$ cat src/rtl/id_stage_pipe.sv
// rtl/id_stage_pipe.sv - registered RV32I decode stage with register file, hazard detect and ID/EX handshake (option: RF_WB_BYPASS_EN)
module id_stage_pipe #(
    parameter int XLEN = 32,
    parameter int NREG = 32
) (
    input  logic            clk,
    input  logic            reset,
    input  logic            in_valid,
    output logic            in_ready,
    input  logic [31:0]     in_instr,
    input  logic [XLEN-1:0] in_pc,
    input  logic            flush,
    input  logic            wb_we,
    input  logic [4:0]      wb_rd,
    input  logic [XLEN-1:0] wb_data,
    output logic            out_valid,
    input  logic            out_ready,
    output logic [XLEN-1:0] out_pc,
    output logic [XLEN-1:0] out_rs1_data,
    output logic [XLEN-1:0] out_rs2_data,
    output logic [XLEN-1:0] out_imm,
    output logic [4:0]      out_rs1,
    output logic [4:0]      out_rs2,
    output logic [4:0]      out_rd,
    output logic            out_reg_write,
    output logic            out_mem_read,
    output logic            out_mem_write,
    output logic            out_branch,
    output logic            out_jump,
    output logic            out_alu_src_imm,
    output logic            out_wb_sel_mem,
    output logic [3:0]      out_alu_op,
    output logic            out_illegal
);
    localparam int          AW     = $clog2(NREG);
    localparam logic [5:0]  NREG_L = 6'(NREG);

    localparam logic [6:0] OPC_LUI    = 7'b0110111;
    localparam logic [6:0] OPC_AUIPC  = 7'b0010111;
    localparam logic [6:0] OPC_JAL    = 7'b1101111;
    localparam logic [6:0] OPC_JALR   = 7'b1100111;
    localparam logic [6:0] OPC_BRANCH = 7'b1100011;
    localparam logic [6:0] OPC_LOAD   = 7'b0000011;
    localparam logic [6:0] OPC_STORE  = 7'b0100011;
    localparam logic [6:0] OPC_OPIMM  = 7'b0010011;
    localparam logic [6:0] OPC_OP     = 7'b0110011;

    // control vector bit positions: {reg_write, mem_read, mem_write, branch, jump, alu_src_imm, wb_sel_mem}
    localparam int C_RW = 6, C_MR = 5, C_MW = 4, C_BR = 3, C_JP = 2, C_ASI = 1, C_WBM = 0;

    logic [XLEN-1:0] r_rf [NREG];

    logic            r_valid;
    logic [XLEN-1:0] r_pc, r_rs1_data, r_rs2_data, r_imm;
    logic [4:0]      r_rs1, r_rs2, r_rd;
    logic [6:0]      r_ctl;
    logic [3:0]      r_alu_op;
    logic            r_illegal;

    logic [6:0]      w_opcode;
    logic [2:0]      w_f3;
    logic [4:0]      w_rs1, w_rs2, w_rd;
    logic [6:0]      w_ctl_raw, w_ctl;
    logic [3:0]      w_alu_raw, w_alu;
    logic [31:0]     w_imm32;
    logic [XLEN-1:0] w_imm;
    logic            w_use1, w_use2, w_legal_op, w_bad_idx, w_illegal;
    logic            w_wb_ok, w_byp1, w_byp2;
    logic [XLEN-1:0] w_rs1_data, w_rs2_data;
    logic            w_advance, w_hazard;

    assign w_opcode = in_instr[6:0];
    assign w_f3     = in_instr[14:12];
    assign w_rs1    = in_instr[19:15];
    assign w_rs2    = in_instr[24:20];
    assign w_rd     = in_instr[11:7];

    // Opcode decode: controls, immediate format, ALU op and which source indices are read
    always_comb begin
        w_ctl_raw  = '0;
        w_alu_raw  = '0;
        w_imm32    = '0;
        w_use1     = 1'b0;
        w_use2     = 1'b0;
        w_legal_op = 1'b1;
        case (w_opcode)
            OPC_LUI, OPC_AUIPC: begin
                w_ctl_raw[C_RW] = 1'b1; w_ctl_raw[C_ASI] = 1'b1;
                w_imm32 = {in_instr[31:12], 12'b0};
            end
            OPC_JAL: begin
                w_ctl_raw[C_JP] = 1'b1; w_ctl_raw[C_RW] = 1'b1;
                w_imm32 = {{11{in_instr[31]}}, in_instr[31], in_instr[19:12], in_instr[20], in_instr[30:21], 1'b0};
            end
            OPC_JALR: begin
                w_ctl_raw[C_JP] = 1'b1; w_ctl_raw[C_RW] = 1'b1; w_ctl_raw[C_ASI] = 1'b1;
                w_imm32 = {{20{in_instr[31]}}, in_instr[31:20]};
                w_use1  = 1'b1;
            end
            OPC_BRANCH: begin
                w_ctl_raw[C_BR] = 1'b1;
                w_imm32 = {{19{in_instr[31]}}, in_instr[31], in_instr[7], in_instr[30:25], in_instr[11:8], 1'b0};
                w_use1  = 1'b1; w_use2 = 1'b1;
            end
            OPC_LOAD: begin
                w_ctl_raw[C_MR] = 1'b1; w_ctl_raw[C_RW] = 1'b1;
                w_ctl_raw[C_ASI] = 1'b1; w_ctl_raw[C_WBM] = 1'b1;
                w_imm32 = {{20{in_instr[31]}}, in_instr[31:20]};
                w_use1  = 1'b1;
            end
            OPC_STORE: begin
                w_ctl_raw[C_MW] = 1'b1; w_ctl_raw[C_ASI] = 1'b1;
                w_imm32 = {{20{in_instr[31]}}, in_instr[31:25], in_instr[11:7]};
                w_use1  = 1'b1; w_use2 = 1'b1;
            end
            OPC_OPIMM: begin
                w_ctl_raw[C_RW] = 1'b1; w_ctl_raw[C_ASI] = 1'b1;
                w_imm32   = {{20{in_instr[31]}}, in_instr[31:20]};
                w_alu_raw = {(w_f3 == 3'b101) & in_instr[30], w_f3};
                w_use1    = 1'b1;
            end
            OPC_OP: begin
                w_ctl_raw[C_RW] = 1'b1;
                w_alu_raw = {in_instr[30], w_f3};
                w_use1    = 1'b1; w_use2 = 1'b1;
            end
            default: w_legal_op = 1'b0;
        endcase
    end

    // RV32E rejects any index the instruction actually uses beyond the implemented file
    assign w_bad_idx = (w_use1 && ({1'b0, w_rs1} >= NREG_L)) ||
                       (w_use2 && ({1'b0, w_rs2} >= NREG_L)) ||
                       (w_ctl_raw[C_RW] && ({1'b0, w_rd} >= NREG_L));
    assign w_illegal = !w_legal_op || w_bad_idx;
    assign w_ctl     = w_illegal ? 7'b0 : w_ctl_raw;
    assign w_alu     = w_illegal ? 4'b0 : w_alu_raw;
    assign w_imm     = XLEN'($signed(w_imm32));

    assign w_wb_ok = wb_we && (wb_rd != 5'd0) && ({1'b0, wb_rd} < NREG_L);
`ifdef RF_WB_BYPASS_EN
    assign w_byp1 = w_wb_ok && (wb_rd == w_rs1);
    assign w_byp2 = w_wb_ok && (wb_rd == w_rs2);
`else
    assign w_byp1 = 1'b0;
    assign w_byp2 = 1'b0;
`endif

    // Asynchronous register reads; x0 and unimplemented indices read as zero
    always_comb begin
        w_rs1_data = '0;
        w_rs2_data = '0;
        if (w_byp1)
            w_rs1_data = wb_data;
        else if (w_rs1 != 5'd0 && {1'b0, w_rs1} < NREG_L)
            w_rs1_data = r_rf[w_rs1[AW-1:0]];
        if (w_byp2)
            w_rs2_data = wb_data;
        else if (w_rs2 != 5'd0 && {1'b0, w_rs2} < NREG_L)
            w_rs2_data = r_rf[w_rs2[AW-1:0]];
    end

    assign w_advance = !r_valid || out_ready;
    assign w_hazard  = r_valid && r_ctl[C_MR] && (r_rd != 5'd0) &&
                       ((w_use1 && (w_rs1 == r_rd)) || (w_use2 && (w_rs2 == r_rd)));
    assign in_ready  = w_advance && !w_hazard && !flush;

    // Register file write port; runs independently of flush and stalls
    always_ff @(posedge clk) begin
        if (reset) begin
            for (int i = 0; i < NREG; i++) r_rf[i] <= '0;
        end else if (w_wb_ok) begin
            r_rf[wb_rd[AW-1:0]] <= wb_data;
        end
    end

    // ID/EX payload register: flush, then load-use bubble, then load, else hold
    always_ff @(posedge clk) begin
        if (reset) begin
            r_valid <= 1'b0; r_pc <= '0; r_rs1_data <= '0; r_rs2_data <= '0; r_imm <= '0;
            r_rs1 <= '0; r_rs2 <= '0; r_rd <= '0; r_ctl <= '0; r_alu_op <= '0; r_illegal <= 1'b0;
        end else if (flush) begin
            r_valid <= 1'b0;
        end else if (w_advance) begin
            if (w_hazard || !in_valid) begin
                r_valid <= 1'b0;
            end else begin
                r_valid    <= 1'b1;
                r_pc       <= in_pc;
                r_rs1_data <= w_rs1_data;
                r_rs2_data <= w_rs2_data;
                r_imm      <= w_legal_op ? w_imm : '0;
                r_rs1      <= w_rs1;
                r_rs2      <= w_rs2;
                r_rd       <= w_rd;
                r_ctl      <= w_ctl;
                r_alu_op   <= w_alu;
                r_illegal  <= w_illegal;
            end
        end
    end

    assign out_valid       = r_valid;
    assign out_pc          = r_pc;
    assign out_rs1_data    = r_rs1_data;
    assign out_rs2_data    = r_rs2_data;
    assign out_imm         = r_imm;
    assign out_rs1         = r_rs1;
    assign out_rs2         = r_rs2;
    assign out_rd          = r_rd;
    assign out_reg_write   = r_ctl[C_RW];
    assign out_mem_read    = r_ctl[C_MR];
    assign out_mem_write   = r_ctl[C_MW];
    assign out_branch      = r_ctl[C_BR];
    assign out_jump        = r_ctl[C_JP];
    assign out_alu_src_imm = r_ctl[C_ASI];
    assign out_wb_sel_mem  = r_ctl[C_WBM];
    assign out_alu_op      = r_alu_op;
    assign out_illegal     = r_illegal;
endmodule

$ cat config.mk
export PLATFORM = ihp-sg13g2
export DESIGN_NAME = id_stage_pipe
export DESIGN_NICKNAME = d
export VERILOG_FILES = /design/src/rtl/id_stage_pipe.sv
export SDC_FILE = /design/constraint.sdc
export NUM_CORES = 2
export LEC_CHECK = 0
export ABC_AREA = 1
export BUFFER_PORTS_ARGS = -buffer_cell sg13g2_buf_2
export CAP_MARGIN = 20
export CORE_ASPECT_RATIO = 1.75
export CORE_MARGIN = 20
export CORE_UTILIZATION = 45
export DETAILED_ROUTE_END_ITERATION = 10
export GPL_TIMING_DRIVEN = 1
export PLACE_DENSITY_LB_ADDON = 0.12
export SYNTH_ARGS = -nofsm -noshare
export SYNTH_HDL_FRONTEND = slang
export SYNTH_SLANG_ARGS = --single-unit
export TNS_END_PERCENT = 10
$ cat constraint.sdc
create_clock -name clk -period 1.3 [get_ports clk]
set_input_delay 0.065 -clock clk [delete_from_list [all_inputs] [get_ports clk]]
set_output_delay 0.065 -clock clk [all_outputs]
set_load 0.05 [all_outputs]
==> flow_summary.toml <==
[critical_path]
critPathMostFrequentCell = "nand2_2"
startpoint_type = "flop"
critPathMaxStageDelay_ps = 200
ff2ff_setup_slack_ps = -260
crit_arrival_ps = 1880
crit_path_end_kind = "flop"
crit_path_max_fanout = 8
path_cells = "buf_4 > xor2_1 > nor3_2 > nand2_2 > nand2_2 > nand2_2 > buf_1 > nand3_1 > buf_2 > buf_16 > buf_16 > buf_8 > buf_16 > nand2b_2 > nand2_2 > nor2_2"
critical_path_required_ps = 1620
cp_slowest_cell = "dfrbpq_2"
path_class = "reg -> reg"

[routing]
viasPerCell = 6.31
drt_iter0_markers = 5696
wl_metal4_mm = 34.5
wl_mm = 387
wl_metal2_mm = 185
drc = 0
firstDrtPassIters = 5
wl_metal3_mm = 167
via_count = 68600
wl_per_cell_um = 35.6
ant_nets = 0

[yosys]
ys_seq_area_share_pct = 46.8
syn_inst = 8176
synth.distinct_cells = 36
synth_area_um2 = 120000
synth.avg_cell_area_um2 = 14.7
ys_warn_count = 1
ys_seq_elements = 1147

[run]
cap_violations = 0

[floorplan]
dieArea_um2 = 312000
die-width_um = 431
rows = 180
nWellTaps = 0
core-area_um2 = 266000
initial_utilization_pct = 45.3
die_h_um = 724
pin_count = 264

[timing]
max_freq_mhz = 642
fin_ws_ps = -257
maxSlewViolCount = 0
relSlewSlack_pct = 83.1
worst_slew_pin_slew_ps = 424
drv_fanout = 1
skew_ps = 11.6
timing.final.crit_share_pct = 120
hold_violations = 0
period_minus_slack_ps = 1560
setup-violations-final = 155
grt_setup_unrepaired = "yes"

[grt]
grt_pass1_vias = 64700
grt_antenna_before_repair = 3
grt_pass1_wl_mm = 543
overflow = 0
grt.total_usage_pct = 15.6
grt_max_degree = 17

[cts]
cts_root_buffer = "buf_16"
htree_levels = 5
cts_num_sinks = 1147
cts_made_buffers = 193
clk_latency_ps = 440
path_clk_slew_ps = 30
clock_path_buffers = 4
cts_tree = "built"

[power_and_ir_drop]
p_per_area_nw_per_um2 = 600
leakage_nw = 7900
max-vdd-ir-drop_uv = 21900

[placement]
pre_cts_ws_ps = -1140
globalplace.congestion = 0.553
dpl.hpwl_mm = 309
place_inst = 10600
io_buffers = 263

[run_status]
outcome = "finished with violations"
violations = "fanout limit, setup timing"

[finish]
final_common_cell = "nand2_1"
multiInputGateArea_um2 = 51300
regArea_um2 = 56200
nets = 11000
instances_no_fill = 10900
mostFrequentLayoutCells = "1896 x nand2_1, 1598 x o21ai_1, 1147 x tiehi"
areaGrowthSynthToFinish_pct = 29.3
n_fill_cell = 14700
drive_gt1_share_pct = 17.9

[hold_path]
min_path_type = "in -> reg"
==> timing repair <==
action,4_1_cts,5_1_grt
hold endpoints to repair,223,0
setup buffers,14,15
resized for setup,86,34
pin swaps,12,16
endpoints found under the setup margin,155,155
hold buffers,86,0
==> critical path, delay by kind of cell, from the launching register on <==
family	cells	cell delay, ps
and+or+nand+nor	8	450
xor gates and xnor gates	1	140
DFF	1	200
buffers and inverters	7	640
==> Yosys cell counts <==
library cell	count	share of area (%)
nor4_1	1	0.0091
xor2_1	2	0.024
and2_1	1	0.0076
buf_16	16	0.60
dfrbpq_1	1147	47
nor2b_1	80	0.60
a21oi_1	674	5.1
nand3_1	392	3.0
mux2_1	33	0.50
nor3_1	52	0.39
or3_1	1	0.011
nor2b_2	28	0.30
a22oi_1	240	2.2
inv_4	2	0.018
and3_1	5	0.053
a21oi_2	25	0.30
xnor2_1	7	0.085
buf_4	290	3.5
tiehi	1	0.0060
nand2_2	93	0.84
nand2b_1	189	1.4
buf_2	247	1.9
nor3_2	1	0.014
nand2b_2	107	1.3
nor2_2	144	1.3
nand3b_1	7	0.074
nand2_1	1912	12
inv_1	407	1.8
inv_2	9	0.054
a221oi_1	33	0.40
a21o_1	15	0.16
nand4_1	4	0.036
buf_1	172	1.0
buf_8	87	1.7
nor2_1	154	0.93
o21ai_1	1598	12
==> metal layers <==
| metal | global-route usage, % | share of wire [%] | vias up |
|---|---|---|---|
| Metal1 | - | - | 32500 |
| Metal2 | 37.9 | 48 | 32100 |
| Metal3 | 24.3 | 43 | 3950 |
| Metal4 | 1.30 | 8.9 | 115 |
| Metal5 | 0 | 0.26 | - |
==> metrics by stage <==
stage | setup TNS (ps) | hold WS (ps) | util (%) | instance area, um^2 | power (W)
after CTS | -16400 | 1.99 | 58.3 | 155000 | 0.0929
after floorplan | -2220 | 123 | - | 129000 | 0.0537
final | -27480 | 120 | 58.5 | 155000 | 0.0932
after global routing | -41270 | 22.7 | 58.5 | 155000 | 0.0952
after global placement | -52770 | 209 | 53.9 | 143000 | 0.0576
after detailed placement | -67090 | 210 | 53.9 | 143000 | 0.0576
==> layout make-up <==
class | count | share of cell area, %
flip-flops and latches | 1147 | 36.2
tie cells | 1147 | 5.36
multi-input cells | 5798 | 33.0
diodes | 1 | 0.00350
clock buffers | 210 | 6.13
repair buffers | 2164 | 17.8
inverters | 418 | 1.48
==> worst paths after layout <==
check | end | depth (start not counted) | startpoint
hold / removal | r_rf[6][7] | 3 | wb_data[7]
setup / recovery | out_rs2_data[3] | 16 | out_rd[4]
hold reg to reg | r_rf[25][15] | 2 | r_rf[25][15]
setup reg to reg | out_rs2_data[3] | 16 | out_rd[4]
==> report_power, final <==
part | internal (W) | total, W | switching, W
registers | 0.0485 | 0.0487 | 0.000246
clock network | 0.0235 | 0.0354 | 0.0119
logic | 0.00348 | 0.00912 | 0.00564
==> flip-flops by register name, summed over array words and instances (netlist names) <==
name	flops
r_rf	992
out_imm	32
out_pc	32
out_rs1_data	32
out_rs2_data	32
r_ctl	6
out_rd	5
out_rs1	5
out_rs2	5
out_alu_op	4
out_illegal	1
out_valid	1
==> logic make-up after synthesis <==
family | Yosys count | share of synthesized area (%)
simple gates | 3171 | 21.8
compound gates | 2585 | 20.2
buf+inv | 1230 | 10.6
flops | 1147 | 46.8
mux | 33 | 0.498
xor+xnor | 9 | 0.109
other cells | 1 | 0.00604
Note: power is estimated with default switching activity, not from simulation.
